### config.mk
export PLATFORM = ihp-sg13g2
export DESIGN_NAME = screen_render
export DESIGN_NICKNAME = d
export VERILOG_FILES = /design/src/rtl/screen_pkg.sv /design/src/rtl/screen_attr_decode.sv /design/src/rtl/screen_render.sv
export SDC_FILE = /design/constraint.sdc
export NUM_CORES = 1
export LEC_CHECK = 0
export BUFFER_PORTS_ARGS = -buffer_cell sg13g2_buf_1
export CORE_AREA = 20 20 134 160
export DETAILED_ROUTE_END_ITERATION = 16
export DIE_AREA = 0 0 154 180
export GPL_ROUTABILITY_DRIVEN = 1
export SYNTH_ARGS = -nofsm -noshare
export SYNTH_HDL_FRONTEND = slang
export SYNTH_SLANG_ARGS = --single-unit
export TNS_END_PERCENT = 100
### constraint.sdc
create_clock -name mck -period 2.1 [get_ports mck]
set_input_delay 0.63 -clock mck [delete_from_list [all_inputs] [get_ports mck]]
set_output_delay 0.63 -clock mck [all_outputs]
set_load 0.05 [all_outputs]
### src/rtl/screen_pkg.sv
// Shared constants and state encoding for the Z88 screen render stage.
package screen_pkg;

    localparam int unsigned LINE_PIX = 640;
    localparam int unsigned WPL      = LINE_PIX / 4;
    localparam int unsigned NLINES   = 64;

    localparam int unsigned ATTR_HRS = 13;
    localparam int unsigned ATTR_REV = 12;
    localparam int unsigned ATTR_FLS = 11;
    localparam int unsigned ATTR_GRY = 10;
    localparam int unsigned ATTR_UND = 9;

    typedef enum logic [1:0] {
        IDLE,
        DRAIN,
        FLUSH
    } state_e;

endpackage

### src/rtl/screen_attr_decode.sv
// Applies attribute effects to one glyph row; output pixels are left-aligned.
module screen_attr_decode
    import screen_pkg::*;
(
    input  logic [13:0] attr_i,
    input  logic [7:0]  pix_i,
    input  logic [2:0]  row_i,
    input  logic [5:0]  line_i,
    input  logic [10:0] xpix_i,
    input  logic        flash_i,
    output logic [7:0]  pixels_o,
    output logic [3:0]  width_o
);

    logic        hrs;
    logic        is_null;
    logic [7:0]  px;
    logic [10:0] grey_base;

    always_comb begin
        hrs       = attr_i[ATTR_HRS];
        is_null   = hrs && attr_i[ATTR_REV] && attr_i[ATTR_FLS] && attr_i[ATTR_GRY];
        grey_base = xpix_i + 11'(line_i);

        px = hrs ? pix_i : {pix_i[5:0], 2'b00};
        if (attr_i[ATTR_UND] && !hrs && (row_i == 3'd7)) begin
            px = 8'hFC;
        end
        if (attr_i[ATTR_REV]) begin
            px = ~px;
        end
        if (attr_i[ATTR_FLS] && !flash_i) begin
            px = 8'h00;
        end
        // Even offsets (bits 7,5,3,1) follow the base parity, odd offsets the opposite.
        if (attr_i[ATTR_GRY]) begin
            px = px & (grey_base[0] ? 8'hAA : 8'h55);
        end

        if (is_null) begin
            pixels_o = 8'h00;
            width_o  = 4'd0;
        end else begin
            pixels_o = px & (hrs ? 8'hFF : 8'hFC);
            width_o  = hrs ? 4'd8 : 4'd6;
        end
    end

endmodule

### src/rtl/screen_render.sv
// Packs decoded character cells into 4-pixel VRAM words, one line at a time.
module screen_render
    import screen_pkg::*;
(
    input  logic        mck,
    input  logic        rin_n,
    input  logic        cell_vld,
    output logic        cell_rdy,
    input  logic [13:0] cell_attr,
    input  logic [7:0]  cell_pix,
    input  logic [5:0]  cell_line,
    input  logic        cell_last,
    input  logic        flash,
    output logic [13:0] vram_a,
    output logic [3:0]  vram_do,
    output logic        vram_we,
    output logic        line_done
);

    localparam logic [7:0]  WplXw = 8'(WPL);
    localparam logic [13:0] WplA  = 14'(WPL);

    state_e      state_q, state_d;
    logic [10:0] acc_q, acc_d;
    logic [3:0]  cnt_q, cnt_d;
    logic [7:0]  xw_q, xw_d;
    logic [10:0] xpix_q, xpix_d;
    logic [5:0]  line_q, line_d;
    logic        last_q, last_d;
    logic        rdy_q, rdy_d;
    logic        we_q, we_d;
    logic [13:0] a_q, a_d;
    logic [3:0]  do_q, do_d;
    logic        ld_q, ld_d;

    logic [7:0]  dec_pix;
    logic [3:0]  dec_width;
    logic        accept;
    logic        emit;
    logic [3:0]  emit_data;
    logic [13:0] addr;

    screen_attr_decode u_decode (
        .attr_i   (cell_attr),
        .pix_i    (cell_pix),
        .row_i    (cell_line[2:0]),
        .line_i   (cell_line),
        .xpix_i   (xpix_q),
        .flash_i  (flash),
        .pixels_o (dec_pix),
        .width_o  (dec_width)
    );

    assign accept = cell_vld && rdy_q;
    assign addr   = {8'd0, line_q} * WplA + {6'd0, xw_q};

    always_comb begin
        state_d   = state_q;
        acc_d     = acc_q;
        cnt_d     = cnt_q;
        xw_d      = xw_q;
        xpix_d    = xpix_q;
        line_d    = line_q;
        last_d    = last_q;
        we_d      = 1'b0;
        a_d       = a_q;
        do_d      = do_q;
        ld_d      = 1'b0;
        emit      = 1'b0;
        emit_data = acc_q[10:7];

        unique case (state_q)
            IDLE: begin
                if (accept) begin
                    // New pixels land directly behind the pending ones.
                    acc_d   = acc_q | ({dec_pix, 3'b000} >> cnt_q);
                    cnt_d   = cnt_q + dec_width;
                    xpix_d  = xpix_q + 11'(dec_width);
                    line_d  = cell_line;
                    last_d  = cell_last;
                    state_d = ((dec_width == 4'd0) && cell_last) ? FLUSH : DRAIN;
                end
            end
            DRAIN: begin
                if (cnt_q >= 4'd4) begin
                    emit  = 1'b1;
                    acc_d = acc_q << 4;
                    cnt_d = cnt_q - 4'd4;
                end
                if (cnt_d < 4'd4) begin
                    state_d = last_q ? FLUSH : IDLE;
                end
            end
            FLUSH: begin
                if (cnt_q != 4'd0) begin
                    emit  = 1'b1;
                    acc_d = '0;
                    cnt_d = '0;
                end else if (xw_q != WplXw) begin
                    emit      = 1'b1;
                    emit_data = 4'b0000;
                end else begin
                    ld_d    = 1'b1;
                    xw_d    = '0;
                    xpix_d  = '0;
                    last_d  = 1'b0;
                    state_d = IDLE;
                end
            end
            default: state_d = IDLE;
        endcase

        // Words beyond the right edge still consume the accumulator but are not written.
        if (emit && (xw_q != WplXw)) begin
            we_d = 1'b1;
            a_d  = addr;
            do_d = emit_data;
            xw_d = xw_q + 8'd1;
        end

        rdy_d = (state_d == IDLE);
    end

    always_ff @(posedge mck or negedge rin_n) begin
        if (!rin_n) begin
            state_q <= IDLE;
            acc_q   <= '0;
            cnt_q   <= '0;
            xw_q    <= '0;
            xpix_q  <= '0;
            line_q  <= '0;
            last_q  <= 1'b0;
            rdy_q   <= 1'b0;
            we_q    <= 1'b0;
            a_q     <= '0;
            do_q    <= '0;
            ld_q    <= 1'b0;
        end else begin
            state_q <= state_d;
            acc_q   <= acc_d;
            cnt_q   <= cnt_d;
            xw_q    <= xw_d;
            xpix_q  <= xpix_d;
            line_q  <= line_d;
            last_q  <= last_d;
            rdy_q   <= rdy_d;
            we_q    <= we_d;
            a_q     <= a_d;
            do_q    <= do_d;
            ld_q    <= ld_d;
        end
    end

    assign cell_rdy  = rdy_q;
    assign vram_we   = we_q;
    assign vram_a    = a_q;
    assign vram_do   = do_q;
    assign line_done = ld_q;

endmodule

==> results of run 1 <==
[metal layers]
layer,part of all wire,vias up,GRT usage
Metal5,0,-,0
Metal2,0.55,1472,0.157
Metal4,0.027,0,0
Metal1,-,1744,-
Metal3,0.43,57,0.0903
[worst min path at each step]
| stage | endpoint | slack [ps] | cells past startpoint |
|---|---|---|---|
| 2_1_floorplan | vram_do[0] | 270 | 2 |
| 3_3_place_gp | vram_a[6] | 270 | 2 |
| 3_5_place_dp | vram_a[6] | 270 | 2 |
| 4_1_cts | vram_a[6] | 290 | 2 |
| 5_1_grt | vram_a[5] | 310 | 2 |
| 6_report | vram_a[6] | 290 | 2 |
[logic make-up (layout without fill, tap and decap cells)]
| family | Yosys count | after routing | synth area share |
|---|---|---|---|
| simple gates | 193 | 193 | 0.270 |
| compound gates | 98 | 98 | 0.145 |
| xor+xnor | 20 | 20 | 0.0422 |
| buf+inv | 66 | 125 | 0.115 |
| flops | 52 | 52 | 0.370 |
| mux | 22 | 22 | 0.0580 |
[state kept, by name, summed over array words and instances, names as in the netlist]
register	count
acc_q	11
cell_rdy	1
cnt_q	3
last_q	1
line_done	1
line_q	6
state_q	2
vram_a	14
vram_do	4
vram_we	1
xw_q	8
[power by group through the flow]
stage	clock, mW	sequential, mW	combinational (mW)
5_1_grt	0.428	1.30	0.0946
3_5_place_dp	0	1.32	0.0848
6_report	0.378	1.30	0.0846
2_1_floorplan	0	1.32	0.0460
4_1_cts	0.392	1.30	0.0851
3_3_place_gp	0	1.32	0.0827
[stage by stage]
| stage | std cells | instance area [sq um] | total power [mW] |
|---|---|---|---|
| after global routing | 510 | 7050 | 1.82 |
| after CTS | 510 | 7050 | 1.78 |
| after detailed placement | 497 | 6900 | 1.40 |
| final | 510 | 7050 | 1.76 |
| after global placement | 497 | 6900 | 1.40 |
| after floorplan | 451 | 6890 | 1.37 |
[cell usage in the layout (no fill, tap or decap), drive strengths merged]
cell type	instances
a21o	8
a21oi	28
a221oi	8
a22oi	12
and2	7
and3	3
and4	11
buf	98
dfrbpq	52
inv	27
mux2	22
nand2	41
nand2b	17
nand3	35
nand3b	6
nand4	11
nor2	22
nor2b	7
nor3	11
nor4	8
o21ai	42
or2	8
or3	3
or4	3
xnor2	14
xor2	6
[cell type report]
type                       count  area (sq um)
fill                         979          8430
sequential                    52          2550
inverter                      23           142
clock inverter                 4          21.8
timing repair buffer          89           662
clock buffer                   9           131
multi-input combinational    333          3550
[critical path, stage by stage, from the launching register on]
cell	delay [ps]
dfrbpq_1	240
nor4_2	210
nand4_1	340
nand2_2	230
inv_8	60
buf_1	150
buf_1	160
nand3_1	70
o21ai_1	50
==> impl_summary.txt, run 1 <==
----------------------------------------------------
[Worst setup path]
  Kind of end point of the critical path ... flip-flop
  Destination of the critical timing path ... vram_do[0]
  Required time reported for the critical path endpoint ... 2220 ps
  Worst reg2reg endpoint ... vram_do[0]
  Start of the worst register-to-register path ... xw_q[1]
  Register-to-Register Path Depth ... 8
  Data arrival at the endpoint of the critical path ... 1740 ps
  Critical path launch point ... xw_q[1]
  Setup slack of the most critical reg-to-reg path ... 480 ps
  Critical path peak fanout ... 8
  Critical path class ... reg -> reg
  Launching element type of the critical path ... flip-flop

[Pwr]
  Cell leakage power ... 546 nW
  Combinational power share ... 0.048
  Largest voltage drop on the vdd net ... 6.09 mV
  Net switching component of the power ... 264 uW
  Switching share of power ... 0.149
  Pwr per Cell Area ... 250 nW/um^2
  Proportion of power drawn by the clock network ... 0.214
  Sequential share of power ... 0.738
  Cell Int Power ... 1.50 mW

[Global routing]
  Number of antenna violations at the first check in global routing ... 0
  Number of global-route vias before repair ... 3226
  Largest net degree at the start of global routing ... 9
  Global-route wire length before repair ... 19800 microns
  Total routing resource utilization after global routing ... 0.0599
  Total congestion overflow ... 0

[Timing]
  Final-layout worst hold slack ... 286 ps
  Crit share post-route ... 0.771
  Slew of the pin with the lowest slew margin ... 321 ps
  Clock period minus worst slack ... 1620 ps
  RSZ-0062 raised after global routing ... false
  Fin. Hold Viols ... 0
  Max-Slew Margin vs Limit ... 0.872
  Achievable Freq ... 618 MHz
  Setup violators final ... 0
  PnR worst setup slack ... 481 ps
  Final Skew ... 10.3 ps
  Sum Neg Setup Slack ... 0 ps
  Final slew viol count ... 0
  Number of max-fanout violations in the final report ... 0

[Drt]
  Antenna Violating Nets Remaining ... 0
  DR WL Metal4 ... 328 microns
  Drt first-iter violations ... 206
  Vias per inst ... 6.42
  Wire per inst ... 23.5 microns
  Count of TritonRoute iterations in the first routing pass ... 4
  Metal3 Routed Length ... 5090 microns
  Post-Route WL ... 12000 microns
  Drt drc ... 0
  Number of vias after detailed routing ... 3273
  Wire length on Metal2 ... 6560 microns

[Yosys]
  Flip-flop cell with the highest count after synthesis ... dfrbpq_1
  Summed instance area of the synthesized netlist ... 6890 sq um
  Sequential area share after synthesis ... 0.370
  Average size of a mapped cell ... 15.3 sq um
  Number of register bits inferred by synthesis ... 52
  Gate count of the mapped netlist ... 451
  Cell taking the most area after synthesis ... dfrbpq_1
  Largest cells by area after synthesis ... dfrbpq_1 (37%), mux2_1 (5.8%), o21ai_1 (5.5%)
  Total of warnings raised by yosys ... 1
  Synth top area share ... 0.370
  Leading post-synthesis cells by instance count ... dfrbpq_1 (52), o21ai_1 (42), nand2_1 (39), nand3_1 (35), a21oi_1 (26)
  Most numerous cell in the Yosys netlist ... dfrbpq_1
  Post-synthesis net count ... 484
  Distinct cell type count of the synthesized netlist ... 38

[Worst hold path]
  Worst Hold Launch ... vram_a[6]
  Hold crit path type ... reg -> reg

[Clock tree]
  Maximum root-to-sink buffer count ... 2
  Total CTS buffers ... 9
  Sink count of the clock tree ... 52
  Post-cts hold buffer count ... 0
  Clock slew at reported path FFs ... 60 ps
  Buffers inserted during post-CTS setup optimization ... 0
  H-tree level count ... 3
  Insertion delay to the later sink of the worst-skew pair ... 240 ps
  TritonCTS clock tree ... done
  Library cell used as clock root buffer ... buf_4
  Post_cts resized ... 0

[Die]
  Die Span X ... 154 microns
  Starting density of the core ... 0.445
  Floorplan die height ... 180 microns
  Tap Count ... 0
  Number of ports placed on the die boundary ... 54
  Number of placement rows ... 36
  Core footprint ... 15500 sq um
  Die ar. ... 27700 sq um

[Finish]
  Diode insertion count for antenna repair ... 0
  Nets@finish ... 541
  Final Core Density ... 0.455
  Fraction of layout cells with a size suffix above 1 ... 0.0529
  Post-synthesis to final-layout area growth ... 2.37%

[Place]
  Half-perimeter wire length after detailed placement ... 9710 microns
  Buffers on Ports ... 44
  RD Place Congestion ... 0.502
  Placement-stage worst setup slack ... 323 ps

[Flow run]
  Number of max-capacitance violations reported ... 0

[Outcome]
  Outcome ... finished, final reports clean

----------------------------------------------------
(Power assumes the default switching activity.)
==> inputs of run 2 (changes only) <==
Settings changed: ABC_AREA set to 1, CORE_AREA 20 20 134 160 to 20 20 125 148, DIE_AREA 0 0 154 180 to 0 0 145 168, PLACE_DENSITY set to 0.68.
Clock period 2.1 ns to 1.4 ns, I/O delays scaled along.
==> impl_summary.txt, run 2 <==
----------------------------------------------------
[Place]
  Buffers on Ports ... 44 (unchanged)
  Half-perimeter wire length after detailed placement ... 8350 microns (-14%)
  RD Place Congestion ... 0.541 (+7.7%)
  Number of placed instances, taps included ... 506 (+1.8%)
  Area after DPL ... 6410 sq um (-7.0%)
  Placement-stage worst setup slack ... -167 ps (-489 ps)

[Yosys]
  Largest cells by area after synthesis ... dfrbpq_1 (44%), nand2_1 (11%), nor2_1 (6.2%)
  Gate count of the mapped netlist ... 421 (-6.7%)
  Cell taking the most area after synthesis ... dfrbpq_1
  Number of register bits inferred by synthesis ... 52 (unchanged)
  Average size of a mapped cell ... 13.7 sq um (-10%)
  Leading post-synthesis cells by instance count ... nand2_1 (88), dfrbpq_1 (52), inv_1 (50), nor2_1 (49), a21oi_1 (34)
  Post-synthesis net count ... 454 (-6.2%)
  Flip-flop cell with the highest count after synthesis ... dfrbpq_1
  Summed instance area of the synthesized netlist ... 5760 sq um (-16%)
  Most numerous cell in the Yosys netlist ... nand2_1
  Total of warnings raised by yosys ... 1 (unchanged)
  Sequential area share after synthesis ... 0.442 (+0.0722)
  Synth top area share ... 0.442 (+0.0722)
  Distinct cell type count of the synthesized netlist ... 30 (-21%)

[Worst setup path]
  Kind of end point of the critical path ... flip-flop
  Critical path class ... in -> reg
  Buffers plus inverters on the worst setup path ... 2 (-1)
  Setup slack of the most critical reg-to-reg path ... 110 ps (-370 ps)
  Destination of the critical timing path ... acc_q[0]
  Cell mode on critical path ... nand2_1
  Data arrival at the endpoint of the critical path ... 1420 ps (-320 ps)
  Start of the worst register-to-register path ... state_q[0]
  Slowest stage delay, CP ... 150 ps (-190 ps)
  Largest delay share family, worst path ... simple AND/OR/NAND/NOR gates
  Crit path cell chain ... buf_1 > buf_8 > nand2_1 > nor2b_2 > nand2_1 > nand2_1 > nand3_1 > nand2_1 > nand2_1 > o21ai_1 > a21oi_1 > nor2_1
  Worst reg2reg endpoint ... xw_q[7]
  Critical path peak fanout ... 8 (unchanged)
  Critical path launch point ... cell_attr[13]
  Register-to-Register Path Depth ... 9 (+1)
  Required time reported for the critical path endpoint ... 1510 ps (-710 ps)
  Launching element type of the critical path ... input pin
  Slowest stage cell on the critical path ... o21ai_1
  Critical path depth in cells ... 12 (+4)

[Finish]
  Max FFs per register ... 14 (unchanged)
  Finished Cell Area ... 6660 sq um (-5.6%)
  Final Instance Count excl. Fillers ... 528 (+3.5%)
  Nets@finish ... 559 (+3.3%)
  Area of the multi-input gates ... 2750 sq um (-23%)
  Register Area ... 2550 sq um (+0.14%)
  Most used cells in the layout excluding fill and tap cells ... buf_1 (91), nand2_1 (86), inv_1 (54)
  Diode insertion count for antenna repair ... 0 (unchanged)
  Final Core Density ... 0.510 (+0.0545)
  Post-synthesis to final-layout area growth ... 15.5%
  Most common cell after layout, fill and taps aside ... buf_1
  Filler Cells Inserted ... 817 (-17%)
  Fraction of layout cells with a size suffix above 1 ... 0.0947 (+0.0418)

[Pwr]
  Pwr per Cell Area ... 392 nW/um^2 (+57%)
  Largest voltage drop on the vdd net ... 3.61 mV (-41%)
  Cell leakage power ... 419 nW (-23%)

[Die]
  Number of ports placed on the die boundary ... 54 (unchanged)
  Starting density of the core ... 0.441 (-0.00346)
  Floorplan die height ... 168 microns (-6.7%)
  Tap Count ... 0 (unchanged)
  Number of placement rows ... 33 (-8.3%)
  Die Span X ... 145 microns (-5.8%)
  Die ar. ... 24400 sq um (-12%)
  Core footprint ... 13100 sq um (-16%)

[Timing]
  Crit share post-route ... 0.937
  Achievable Freq ... 762 MHz
  Slew of the pin with the lowest slew margin ... 232 ps (-88.7 ps)
  Clock period minus worst slack ... 1310 ps
  Final slew viol count ... 0 (unchanged)
  Max-Slew Margin vs Limit ... 0.907 (+0.0354)
  Fin. Hold Viols ... 0 (unchanged)
  PnR worst setup slack ... 88.2 ps (-393 ps)
  Setup violators final ... 0 (unchanged)
  Final Skew ... 4.03 ps (-6.24 ps)
  Number of max-fanout violations in the final report ... 0 (unchanged)

[Global routing]
  Global-route wire length before repair ... 16700 microns (-16%)
  Number of global-route vias before repair ... 2877 (-11%)
  Total routing resource utilization after global routing ... 0.0582 (-0.00171)
  Total congestion overflow ... 0 (unchanged)
  Number of antenna violations at the first check in global routing ... 0 (unchanged)
  Largest net degree at the start of global routing ... 9 (unchanged)

[Clock tree]
  H-tree level count ... 3 (unchanged)
  Post-cts hold buffer count ... 0 (unchanged)
  Sink count of the clock tree ... 52 (unchanged)
  Insertion delay to the later sink of the worst-skew pair ... 230 ps (about the same)
  TritonCTS clock tree ... done
  Total CTS buffers ... 9 (unchanged)
  Clock slew at reported path FFs ... 40 ps (-20 ps)
  Library cell used as clock root buffer ... buf_4
  Maximum root-to-sink buffer count ... 2 (unchanged)

[Drt]
  Drt drc ... 0 (unchanged)
  Count of TritonRoute iterations in the first routing pass ... 4 (unchanged)
  Vias per inst ... 5.46 (-15%)
  Post-Route WL ... 9960 microns (-17%)
  Wire per inst ... 18.9 microns (-20%)
  Antenna Violating Nets Remaining ... 0 (unchanged)
  Drt first-iter violations ... 67 (-67%)
  Number of vias after detailed routing ... 2881 (-12%)

[Worst hold path]
  Hold depth ... 2 (unchanged)
  Hold crit path type ... reg -> reg

[Outcome]
  Outcome ... finished, final reports clean

[Flow run]
  Number of max-capacitance violations reported ... 0 (unchanged)

----------------------------------------------------
==> run 2: how the worst min path moves through the flow <==
stage                     startpoint         end  slack, ps
after floorplan             acc_q[0]    acc_q[0]        260
after global placement     vram_a[3]   vram_a[3]        270
after detailed placement   vram_a[4]   vram_a[4]        280
after CTS                  vram_a[4]   vram_a[4]        290
after global routing      vram_do[3]  vram_do[3]        310
final                      vram_a[4]   vram_a[4]        290
==> run 2: kinds of logic after synthesis <==
logic type	share of synthesized area
simple gates	0.273
compound gates	0.133
buf+inv	0.0844
flops	0.442
xor+xnor	0.0605
mux	0.00630
==> run 2: per-stage QoR <==
step	hold WS (ps)	power [mW]	setup TNS, ps
finish	290	2.61	0
global route	311	2.69	-19.2
detailed placement	279	2.09	-799
CTS	293	2.63	0
global placement	274	2.09	-590
floorplan	262	2.03	0
==> run 2: layout make-up <==
type,count,area share
Multi-Input combinational cell,302,0.412
Clock buffer,9,0.0196
Timing Repair Buffer,103,0.129
Clock inverter,4,0.00327
Sequential cell,52,0.383
Inverter,58,0.0518
==> run 2: worst register-to-register path, delay by kind of cell, from the launching register on <==
| family | cells | stage delay (ps) |
|---|---|---|
| compound gates | 3 | 350 |
| flops | 1 | 220 |
| buf+inv | 4 | 330 |
| simple gates | 2 | 260 |
==> run 2: where the power goes <==
part | total [mW] | switching, mW | internal (mW)
clock network | 0.538 | 0.293 | 0.245
registers | 1.93 | 0 | 1.93
logic | 0.143 | 0.0813 | 0.0612
total | 2.61 | 0.374 | 2.24
==> run 2: what timing repair did <==
item                       4_1_cts  5_1_grt
setup buffers                    0        9
setup endpoints to repair        0       12
resized for setup                0        7
==> run 2: metal layers <==
metal   share of wire  wire (microns)  GRT usage  vias up
Metal2           0.58            5780      0.159     1246
Metal3           0.41            4050     0.0835       22
Metal1              -               -          -     1613
Metal4          0.012             123          0        0
Metal5              0               0          0        -
==> inputs of run 3 (changes only) <==
Settings changed: CORE_AREA 20 20 125 148 to 20 20 152 182, DIE_AREA 0 0 145 168 to 0 0 172 202, PLACE_DENSITY 0.68 to unset, SYNTH_HIERARCHICAL set to 1.
==> impl_summary.txt, run 3 <==
----------------------------------------------------
[Worst setup path]
  Critical path peak fanout ... 4 (-4)
  Data arrival at the endpoint of the critical path ... 1550 ps (+130 ps)
  Critical path class ... in -> reg
  Launching element type of the critical path ... input pin
  Required time reported for the critical path endpoint ... 1450 ps (-60 ps)
  Kind of end point of the critical path ... flip-flop
  Setup slack of the most critical reg-to-reg path ... 0 ps (-110 ps)

[Die]
  Die Span X ... 172 microns (+19%)
  Number of ports placed on the die boundary ... 54 (unchanged)
  Number of placement rows ... 42 (+27%)
  Die ar. ... 34700 sq um (+43%)
  Starting density of the core ... 0.300 (-0.142)
  Tap Count ... 0 (unchanged)
  Floorplan die height ... 202 microns (+20%)
  Core footprint ... 20900 sq um (+60%)

[Timing]
  Number of max-fanout violations in the final report ... 0 (unchanged)
  Achievable Freq ... 664 MHz (-13%)
  Final slew viol count ... 0 (unchanged)
  Final Skew ... 6.00 ps (+1.97 ps)
  Setup violators final ... 11 (+11)
  PnR worst setup slack ... -107 ps (-195 ps)
  Max-Slew Margin vs Limit ... 0.896 (-0.0112)
  Crit share post-route ... 1.08 (+0.139)
  Slew of the pin with the lowest slew margin ... 260 ps (+28.0 ps)
  Clock period minus worst slack ... 1510 ps (+195 ps)
  Fin. Hold Viols ... 0 (unchanged)
  RSZ-0062 raised after global routing ... true

[Outcome]
  Failing checks ... negative setup slack
  Outcome ... finished, violations left

[Pwr]
  Switching share of power ... 0.329 (+0.185)
  Proportion of power drawn by the clock network ... 0.131 (-0.075)
  Net switching component of the power ... 2.10 mW (+460%)
  Combinational power share ... 0.393 (+0.338)
  Largest voltage drop on the vdd net ... 13.7 mV (+280%)
  Pwr per Cell Area ... 873 nW/um^2 (+120%)
  Cell leakage power ... 876 nW (+110%)
  Final total power ... 6.41 mW (+150%)
  Cell Int Power ... 4.30 mW (+92%)
  Sequential share of power ... 0.477 (-0.262)

[Yosys]
  Average size of a mapped cell ... 13.4 sq um (-2.1%)
  Total of warnings raised by yosys ... 4 (+3)
  Summed instance area of the synthesized netlist ... 6260 sq um (+8.6%)
  Post-synthesis net count ... 500 (+10%)
  Gate count of the mapped netlist ... 467 (+11%)

[Place]
  Half-perimeter wire length after detailed placement ... 9240 microns (+11%)
  Number of placed instances, taps included ... 549 (+8.5%)
  RD Place Congestion ... 0.505 (-6.6%)
  Area after DPL ... 6880 sq um (+7.2%)
  Buffers on Ports ... 44 (unchanged)

[Drt]
  Wire per inst ... 19.5 microns (+3.3%)
  Vias per inst ... 5.56 (+1.8%)
  Post-Route WL ... 11100 microns (+11%)
  Drt first-iter violations ... 116 (+73%)
  Antenna Violating Nets Remaining ... 0 (unchanged)
  Drt drc ... 0 (unchanged)
  Count of TritonRoute iterations in the first routing pass ... 4 (unchanged)
  Number of vias after detailed routing ... 3156 (+9.5%)

[Clock tree]
  Library cell used as clock root buffer ... buf_8
  Post-cts hold buffer count ... 0 (unchanged)
  Maximum root-to-sink buffer count ... 2 (unchanged)
  Clock slew at reported path FFs ... 30 ps (about the same)
  Insertion delay to the later sink of the worst-skew pair ... 180 ps (-50 ps)
  H-tree level count ... 3 (unchanged)
  TritonCTS clock tree ... done
  Sink count of the clock tree ... 54 (+3.8%)
  Total CTS buffers ... 9 (unchanged)

[Global routing]
  Total congestion overflow ... 0 (unchanged)
  Global routing usage on Metal4 ... 0 (unchanged)
  Number of antenna violations at the first check in global routing ... 0 (unchanged)
  Largest net degree at the start of global routing ... 9 (unchanged)
  Total routing resource utilization after global routing ... 0.0435 (-0.0146)
  Global-route wire length before repair ... 18300 microns (+9.6%)
  GR Metal3 Demand/Resource ... 0.0698 (-0.0137)
  Metal2 track demand over resource ... 0.108 (-0.0510)
  Busiest layer in global routing ... Metal2
  Number of global-route vias before repair ... 3218 (+12%)

[Finish]
  Diode insertion count for antenna repair ... 0 (unchanged)
  Register Area ... 2650 sq um (+3.7%)
  Most common cell after layout, fill and taps aside ... buf_1
  Post-synthesis to final-layout area growth ... 17.3%
  Final Instance Count excl. Fillers ... 568 (+7.6%)
  Fraction of layout cells with a size suffix above 1 ... 0.120 (+0.0250)
  Area of the multi-input gates ... 3080 sq um (+12%)
  Nets@finish ... 601 (+7.5%)
  Finished Cell Area ... 7340 sq um (+10%)
  Final Core Density ... 0.351 (-0.158)
  Filler Cells Inserted ... 1402 (+72%)
  Most used cells in the layout excluding fill and tap cells ... buf_1 (87), nand2_1 (74), inv_1 (57)
  Max FFs per register ... 14 (unchanged)

[Worst hold path]
  Hold crit path type ... reg -> reg

[Flow run]
  Number of max-capacitance violations reported ... 0 (unchanged)

----------------------------------------------------
run 3: cell count changes in the layout (fill, tap and decap cells not counted), sizes merged, moves of 5 or more:
cell    delta
buf        +6
nor2       -5
a22oi      +5
o21ai      +8
nand2b    +19
run 3: what timing repair did:
action / 4_1_cts / 5_1_grt
setup buffers: 7 / 3
pin swaps: 19 / 15
resized for setup: 20 / 11
endpoints found under the setup margin: 14 / 14
run 3: worst max-delay path, stage by stage:
cell and delay [ps]:
buf_16 60, nor2b_2 80, nand2_2 60, buf_2 90
buf_1 60, nand3_1 80, a21oi_2 90, nand2b_1 80
o21ai_1 50, inv_1 60, nand2_2 50, o21ai_1 70
a22oi_1 90, a21o_1 130, a22oi_1 70
run 3: metal layers:
layer | vias to the layer above | wire [microns]
Metal1 | 1741 | -
Metal2 | 1358 | 6070
Metal3 | 55 | 4740
Metal4 | 2 | 261
Metal5 | - | 6
run 3: per-stage QoR:
stage                     setup slack (ps)  setup TNS [ps]  hold WS, ps
after global routing                  -224           -2120          307
after CTS                             -117            -712          285
after floorplan                      -60.8            -278          262
after global placement                -356           -4340          277
final                                 -107            -856          284
after detailed placement              -405           -4820          275
run 3: power by group through the flow:
| stage | clock network (mW) | registers [mW] | logic, mW |
|---|---|---|---|
| final | 0.837 | 3.05 | 2.51 |
| after global routing | 0.907 | 3.10 | 2.83 |
| after CTS | 0.852 | 3.07 | 2.51 |
| after detailed placement | 0 | 3.08 | 2.47 |
| after global placement | 0 | 3.08 | 2.40 |
| after floorplan | 0 | 3.33 | 1.66 |
run 3: final cells by class:
class	instances	share of cell area
inverters	63	0.0492
repair buffers	109	0.139
multi-input cells	330	0.420
clock buffers	9	0.0289
tie cells	1	0.000989
clock inverters	2	0.00148
flip-flops and latches	54	0.360
run 3: path summary, 6_finish.rpt:
path	from	endpoint	depth (start not counted)
worst max-delay path	cell_line[1]	acc_q[5]	15
worst min-delay path	acc_q[3]	acc_q[3]	2
worst max register to register	xpix_q[0]	acc_q[5]	13
worst min register to register	acc_q[3]	acc_q[3]	2
max in group asynchronous	rin_n	vram_do[3]	3
min in group asynchronous	rin_n	vram_we	1
